`src/rtl/matrix_alu_gen_if.sv`:
```
// Execution-engine bus for the matrix ALU: address/strobes/data out, result and status back.
interface matrix_alu_gen_if #(
  parameter int DIM = 4,
  parameter int EW  = 16
);
  logic [15:0]           address;
  logic                  nRead;
  logic                  nWrite;
  logic [DIM*DIM*EW-1:0] ExeDataOut;
  logic [DIM*DIM*EW-1:0] MatrixDataOut;
  logic                  Busy;
  logic                  Done;

  modport master (
    output address, nRead, nWrite, ExeDataOut,
    input  MatrixDataOut, Busy, Done
  );

  modport slave (
    input  address, nRead, nWrite, ExeDataOut,
    output MatrixDataOut, Busy, Done
  );
endinterface

```
`src/rtl/matrix_alu_gen.sv`:
```
// DIMxDIM matrix ALU, element-serial datapath (one element or one MAC per cycle).
// Optional MATRIX_ALU_SAT_EN: signed elements with saturating ADD/SUB/SCALE/SCALEIMM/MUL.
module matrix_alu_gen #(
  parameter int         DIM     = 4,
  parameter int         EW      = 16,
  parameter logic [3:0] UNIT_ID = 4'h2
) (
  input logic             Clk,
  input logic             nReset,
  matrix_alu_gen_if.slave bus
);
  localparam int CW = (DIM > 1) ? $clog2(DIM) : 1;
  localparam logic [CW-1:0] LAST = CW'(DIM - 1);
`ifdef MATRIX_ALU_SAT_EN
  localparam int AW = EW + DIM + EW;
`else
  localparam int AW = EW;
`endif

  localparam logic [3:0] OP_MUL  = 4'd0;
  localparam logic [3:0] OP_ADD  = 4'd1;
  localparam logic [3:0] OP_SUB  = 4'd2;
  localparam logic [3:0] OP_TRN  = 4'd3;
  localparam logic [3:0] OP_SCL  = 4'd4;
  localparam logic [3:0] OP_SIMM = 4'd5;

  typedef logic [DIM-1:0][DIM-1:0][EW-1:0] mat_t;
  typedef enum logic [1:0] {IDLE, RUN, DONE} state_t;

  state_t                state, state_nxt;
  mat_t                  src1, src2, res, shadow, shadow_upd;
  logic [EW-1:0]         imm;
  logic [3:0]            op;
  logic [CW-1:0]         ri, cj, kk;
  logic [AW-1:0]         acc, acc_nxt;
  logic [EW-1:0]         elem;
  logic [DIM*DIM*EW-1:0] rdata;
  logic [EW-1:0]         a_ij, b_ij, a_ji, a_ik, b_kj, b_00;
  logic [3:0]            off;
  logic                  sel, wr, rd, busy, start, elem_end, last;
  logic                  unused_addr;

  assign off         = bus.address[3:0];
  assign sel         = (bus.address[15:12] == UNIT_ID) && (bus.nRead != bus.nWrite);
  assign wr          = sel && !bus.nWrite;
  assign rd          = sel && !bus.nRead;
  assign busy        = (state == RUN);
  assign start       = wr && (off == 4'd3) && (bus.address[7:4] <= OP_SIMM) && !busy;
  assign elem_end    = (op != OP_MUL) || (kk == LAST);
  assign last        = elem_end && (ri == LAST) && (cj == LAST);
  assign unused_addr = ^bus.address[11:8];

  assign bus.Busy          = busy;
  assign bus.Done          = (state == DONE);
  assign bus.MatrixDataOut = rdata;

  always_comb begin
    state_nxt = state;
    case (state)
      IDLE:    if (start) state_nxt = RUN;
      RUN:     if (last) state_nxt = DONE;
      DONE:    state_nxt = start ? RUN : IDLE;
      default: state_nxt = IDLE;
    endcase
  end

  always_comb begin
    a_ij = src1[ri][cj];
    b_ij = src2[ri][cj];
    a_ji = src1[cj][ri];
    a_ik = src1[ri][kk];
    b_kj = src2[kk][cj];
    b_00 = src2[0][0];
  end

`ifdef MATRIX_ALU_SAT_EN
  logic signed [2*EW-1:0] sp_mac, sp_scl, sp_imm;

  function automatic logic [AW-1:0] sx1(input logic [EW-1:0] v);
    return {{(AW-EW){v[EW-1]}}, v};
  endfunction

  function automatic logic [AW-1:0] sx2(input logic [2*EW-1:0] v);
    return {{(AW-2*EW){v[2*EW-1]}}, v};
  endfunction

  // Clamp to signed EW range: upper bits must all equal the sign bit.
  function automatic logic [EW-1:0] sat(input logic [AW-1:0] v);
    if (!v[AW-1] && (|v[AW-2:EW-1]))  return {1'b0, {(EW-1){1'b1}}};
    if (v[AW-1] && !(&v[AW-2:EW-1])) return {1'b1, {(EW-1){1'b0}}};
    return v[EW-1:0];
  endfunction

  always_comb begin
    sp_mac  = $signed(a_ik) * $signed(b_kj);
    sp_scl  = $signed(a_ij) * $signed(b_00);
    sp_imm  = $signed(a_ij) * $signed(imm);
    acc_nxt = ((kk == '0) ? '0 : acc) + sx2(sp_mac);
    elem    = '0;
    case (op)
      OP_MUL:  elem = sat(acc_nxt);
      OP_ADD:  elem = sat(sx1(a_ij) + sx1(b_ij));
      OP_SUB:  elem = sat(sx1(a_ij) - sx1(b_ij));
      OP_TRN:  elem = a_ji;
      OP_SCL:  elem = sat(sx2(sp_scl));
      OP_SIMM: elem = sat(sx2(sp_imm));
      default: elem = '0;
    endcase
  end
`else
  logic [EW-1:0] p_mac, p_scl, p_imm;

  always_comb begin
    p_mac   = a_ik * b_kj;
    p_scl   = a_ij * b_00;
    p_imm   = a_ij * imm;
    acc_nxt = ((kk == '0) ? '0 : acc) + p_mac;
    elem    = '0;
    case (op)
      OP_MUL:  elem = acc_nxt;
      OP_ADD:  elem = a_ij + b_ij;
      OP_SUB:  elem = a_ij - b_ij;
      OP_TRN:  elem = a_ji;
      OP_SCL:  elem = p_scl;
      OP_SIMM: elem = p_imm;
      default: elem = '0;
    endcase
  end
`endif

  // Merged view lets the final element land in result on the same edge DONE is entered.
  always_comb begin
    shadow_upd         = shadow;
    shadow_upd[ri][cj] = elem;
  end

  always_ff @(posedge Clk) begin
    if (!nReset) begin
      state  <= IDLE;
      src1   <= '0;
      src2   <= '0;
      res    <= '0;
      shadow <= '0;
      imm    <= '0;
      op     <= '0;
      ri     <= '0;
      cj     <= '0;
      kk     <= '0;
      acc    <= '0;
      rdata  <= '0;
    end else begin
      state <= state_nxt;
      if (wr && !busy) begin
        case (off)
          4'd0:    src1 <= bus.ExeDataOut;
          4'd1:    src2 <= bus.ExeDataOut;
          4'd4:    imm  <= bus.ExeDataOut[EW-1:0];
          default: ;
        endcase
      end
      if (start) begin
        op  <= bus.address[7:4];
        ri  <= '0;
        cj  <= '0;
        kk  <= '0;
        acc <= '0;
      end else if (busy) begin
        acc <= acc_nxt;
        if (!elem_end) begin
          kk <= kk + 1'b1;
        end else begin
          kk     <= '0;
          shadow <= shadow_upd;
          if (cj == LAST) begin
            cj <= '0;
            ri <= (ri == LAST) ? '0 : ri + 1'b1;
          end else begin
            cj <= cj + 1'b1;
          end
        end
        if (last) res <= shadow_upd;
      end
      if (rd && (off == 4'd2)) rdata <= res;
    end
  end
endmodule

```
`src/flat_wrapper.sv`:
```
// flat-port wrapper written by rule: the top's interface ports become plain ports
module matrix_alu_gen_flat 
#(
  parameter int         DIM     = 4,
  parameter int         EW      = 16,
  parameter logic [3:0] UNIT_ID = 4'h2
)
  (Clk, nReset, bus_address, bus_nRead, bus_nWrite, bus_ExeDataOut, bus_MatrixDataOut, bus_Busy, bus_Done);
  matrix_alu_gen_if #(.DIM(DIM), .EW(EW)) bus_i ();
  input logic Clk;
  input logic nReset;
  input wire logic [$bits(bus_i.address)-1:0] bus_address;
  input wire logic [$bits(bus_i.nRead)-1:0] bus_nRead;
  input wire logic [$bits(bus_i.nWrite)-1:0] bus_nWrite;
  input wire logic [$bits(bus_i.ExeDataOut)-1:0] bus_ExeDataOut;
  output wire logic [$bits(bus_i.MatrixDataOut)-1:0] bus_MatrixDataOut;
  output wire logic [$bits(bus_i.Busy)-1:0] bus_Busy;
  output wire logic [$bits(bus_i.Done)-1:0] bus_Done;
  assign bus_i.address = bus_address;
  assign bus_i.nRead = bus_nRead;
  assign bus_i.nWrite = bus_nWrite;
  assign bus_i.ExeDataOut = bus_ExeDataOut;
  assign bus_MatrixDataOut = bus_i.MatrixDataOut;
  assign bus_Busy = bus_i.Busy;
  assign bus_Done = bus_i.Done;
  matrix_alu_gen #(.DIM(DIM), .EW(EW), .UNIT_ID(UNIT_ID)) u_core (.Clk(Clk), .nReset(nReset), .bus(bus_i));
endmodule
```
`config.mk`:
```
export PLATFORM = asap7
export DESIGN_NAME = matrix_alu_gen_flat
export DESIGN_NICKNAME = d
export VERILOG_FILES = /design/src/rtl/matrix_alu_gen_if.sv /design/src/rtl/matrix_alu_gen.sv /design/src/flat_wrapper.sv
export SDC_FILE = /design/constraint.sdc
export NUM_CORES = 2
export LEC_CHECK = 0
export ABC_AREA = 1
export ABC_CLOCK_PERIOD_IN_PS = 2910
export BUFFER_PORTS_ARGS = -buffer_cell BUFx4_ASAP7_75t_R
export CORE_UTILIZATION = 67
export CORNER = WC
export DETAILED_ROUTE_END_ITERATION = 7
export PLACE_DENSITY = 0.88
export SLEW_MARGIN = 5
export SYNTH_ARGS = -nofsm -noshare
export SYNTH_HDL_FRONTEND = slang
export SYNTH_SLANG_ARGS = --single-unit
```
`constraint.sdc`:
```
# times in ps, capacitances in fF
create_clock -name Clk -period 2910 [get_ports Clk]
set_input_delay 873 -clock Clk [delete_from_list [all_inputs] [get_ports Clk]]
set_output_delay 873 -clock Clk [all_outputs]
set_load 1 [all_outputs]
```
==> flow_metrics.py <==
metrics = {
    "drt": {
        "wl_m3_um": 14500,
        "dr.first_iter.drc_count": 2786,
        "vias": 85700,
        "wl_m4_um": 5360,
        "vias_per_cell": 8.43,
        "dr.pass1.iters": 5,
        "wl_m2_um": 8700,
        "drtAntennaViolNets": 0,
        "remaining_drc_errors": 0,
        "top_layer_used": "M7",
        "drt_wl_total_um": 30400,
        "wl_per_cell_um": 2.99,
    },
    "critical_path": {
        "cp_common_cell": "NAND2x1",
        "critPathSlowestCell": "BUFx2",
        "end_kind": "flop",
        "start_kind": "flop",
        "slowest_delay_ps": 153,
        "worst-path-max-fanout": 28,
        "worstPathArrival_ps": 2414,
        "crit_type": "flop to flop",
        "critPathRequiredTime_ps": 3037,
    },
    "synth": {
        "synth.distinct_cells": 46,
        "syn_area_mm2": 0.00121,
        "ys_seq_elements": 1309,
        "synth_area_leader_cell": "DFFHQNx1",
        "synth_area_leaders": "DFFHQNx1, NAND2x1, BUFx2",
        "yosysWarnings": 1,
        "avgSynthCellArea_um2": 0.116,
        "yosys.area_share.adder_pct": 4.21,
        "yosys.area_share.simple_pct": 17.2,
        "netlist.area_leader.share_pct": 31.5,
        "netlist_instances": 10500,
        "yosys_most_used_dff": "DFFHQNx1",
        "synthArstFlopShare_pct": 0,
        "synth_comb_area_leader": "compound AO/OA/AOI/OAI gates",
        "synth_compound_area_share_pct": 27.9,
        "ys_seq_area_share_pct": 31.5,
        "synth_xor_area_share_pct": 3.41,
        "syn_nets": 11000,
    },
    "power": {
        "vdd_drop_max_mv": 0.587,
        "p_leak_nw": 17500,
        "power_density_mw_per_mm2": 647,
        "power_w": 0.000785,
    },
    "clock_network": {
        "cts_buffers": 72,
        "clock_path_buffers": 3,
        "cts_setup_buffers": 0,
        "cts-resized-gates": 0,
        "cts_sinks": 1309,
        "h-tree-depth": 3,
        "cts_root_buffer": "BUFx8",
        "clock_latency_ps": 167,
        "ctsHoldBuffers": 0,
        "clk_pin_slew_ps": 24,
        "cts_tree": "done",
    },
    "placed_design": {
        "dp_hpwl_um": 22100,
        "dp_cells": 10000,
        "port_buffers": 529,
        "routabilityCongestion": 0.663,
    },
    "global_route": {
        "overflow": 0,
        "grt_pass1_wl_um": 44300,
        "grt_max_degree": 141,
        "track_usage_pct": 17.7,
        "grt_pass1_vias": 76300,
    },
    "cells_and_area": {
        "num_antenna_cells": 0,
        "final_nets": 10200,
        "drive_gt1_share_pct": 25.9,
        "mostFrequentLayoutCell": "INVx1",
        "fin_cells": 10200,
        "syn_to_final_growth_pct": -0.0383,
        "mostFrequentLayoutCells": "INVx1, DFFHQNx1, NAND2x1",
    },
    "timing": {
        "max_freq_mhz": 437,
        "setup_viol": 0,
        "tightest_slew_ps": 310,
        "fin_skew_ps": 21.2,
        "slew_headroom_pct": 2.99,
        "rsz0062_at_grt": "false",
        "final_max_slew_viol_count": 0,
        "tns_ps": 0,
        "fin_crit_sh_pct": 78.6,
        "hold_viol_final": 0,
        "fin_crit_ps": 2287,
    },
    "hold_path": {
        "min_path_type": "flop to flop",
    },
    "floorplanning": {
        "die_area_mm2": 0.00199,
        "design.core.area_mm2": 0.00180,
        "pin_count": 534,
        "die_w_um": 44.6,
        "rows": 157,
        "start_util_pct": 67.4,
        "die_height_um": 44.6,
    },
    "outcome": {
        "status": "finished, final reports clean",
    },
    "flow_run": {
        "max_cap_viol_count": 0,
    },
}
==> registers in the layout, summed over array words and instances, names as in the netlist <==
name	count
u_core.state	2
u_core.bus.MatrixDataOut	256
u_core.b_00	16
u_core.ri	2
u_core.res	256
u_core.imm	16
u_core.op	4
u_core.src1	256
u_core.src2	240
u_core.kk	2
u_core.cj	2
u_core.shadow	241
u_core.acc	16
==> path summary, 6_finish.rpt <==
kind | cells past startpoint | to | slack, ps | startpoint
min | 1 | u_core.res[244] | 78 | u_core.res[244]
min reg2reg | 1 | u_core.res[244] | 78 | u_core.res[244]
max reg2reg | 39 | u_core.shadow[31] | 623 | u_core.ri[0]
max | 39 | u_core.shadow[31] | 623 | u_core.ri[0]
==> power breakdown <==
group | total (W) | switching, W | internal, W
clock network | 0.000323 | 0.000155 | 0.000168
logic | 0.0000380 | 0.0000152 | 0.00000918
registers | 0.000424 | 0.000000183 | 0.000420
==> Yosys cell counts, types with 2 or more instances <==
cell type and instances:
AND2x2 327, AND2x4 3, AND3x1 84, AND4x1 4, AND5x1 11, AO21x1 687, AO221x1 68, AO22x1 195
AO32x1 49, AOI211x1 14, AOI21x1 684, AOI221x1 9, AOI22x1 88, BUFx12f 2, BUFx2 1495, BUFx3 26
BUFx6f 11, DFFHQNx1 1309, FAx1 245, INVx1 1786, INVx2 5, INVx3 2, MAJx2 8, NAND2x1 1264
NAND2x2 2, NAND3x1 30, NOR2x1 505, NOR2x2 9, NOR3x1 18, OA211x2 831, OA21x2 248, OA22x2 8
OAI21x1 133, OAI22x1 10, OR2x2 6, OR3x1 32, OR4x1 24, OR5x1 4, XNOR2x2 53, XOR2x2 204
==> through the flow <==
step	hold slack (ps)	cell area, µm²	worst slack [ps]	utilization [%]
global placement	77.6	1180	699	65.5
floorplan	75.6	1210	1106	-
CTS	78.1	1210	672	67.3
global route	80.5	1210	572	67.3
finish	77.9	1210	623	67.3
detailed placement	78.1	1180	685	65.5
==> metal layers <==
metal  vias to the layer above  GRT usage, %
M7                           -        0.0526
M6                           2             0
M5                          41          6.20
M4                        1058          7.49
M3                        8225          35.5
M2                       45500          37.7
M1                       30900             -
==> final cells by class <==
| class | count | area [µm²] |
|---|---|---|
| Sequential cell | 1309 | 382 |
| Multi-Input combinational cell | 5858 | 640 |
| Tap cell | 393 | 11.5 |
| Timing Repair Buffer | 683 | 68.1 |
| Inverter | 1795 | 78.9 |
| Fill cell | 8415 | 588 |
| Clock inverter | 27 | 4.86 |
| Clock buffer | 105 | 28.6 |
==> critical path, delay by kind of cell (launching register included) <==
family                   cells  cell delay, ps
buffers and inverters        8             549
AND/OR/NAND/NOR             12             575
AO/OA/AOI/OAI               12             443
adder cells (fa/ha/maj)      5             392
flip-flops                   1             127
XOR/XNOR                     2              97
==> logic make-up after synthesis <==
kind of cell    after synthesis
flops                      1309
buf+inv                    3332
fa+ha+maj                   253
xor+xnor                    258
simple gates               2323
compound gates             3024
(Power assumes the default switching activity.)
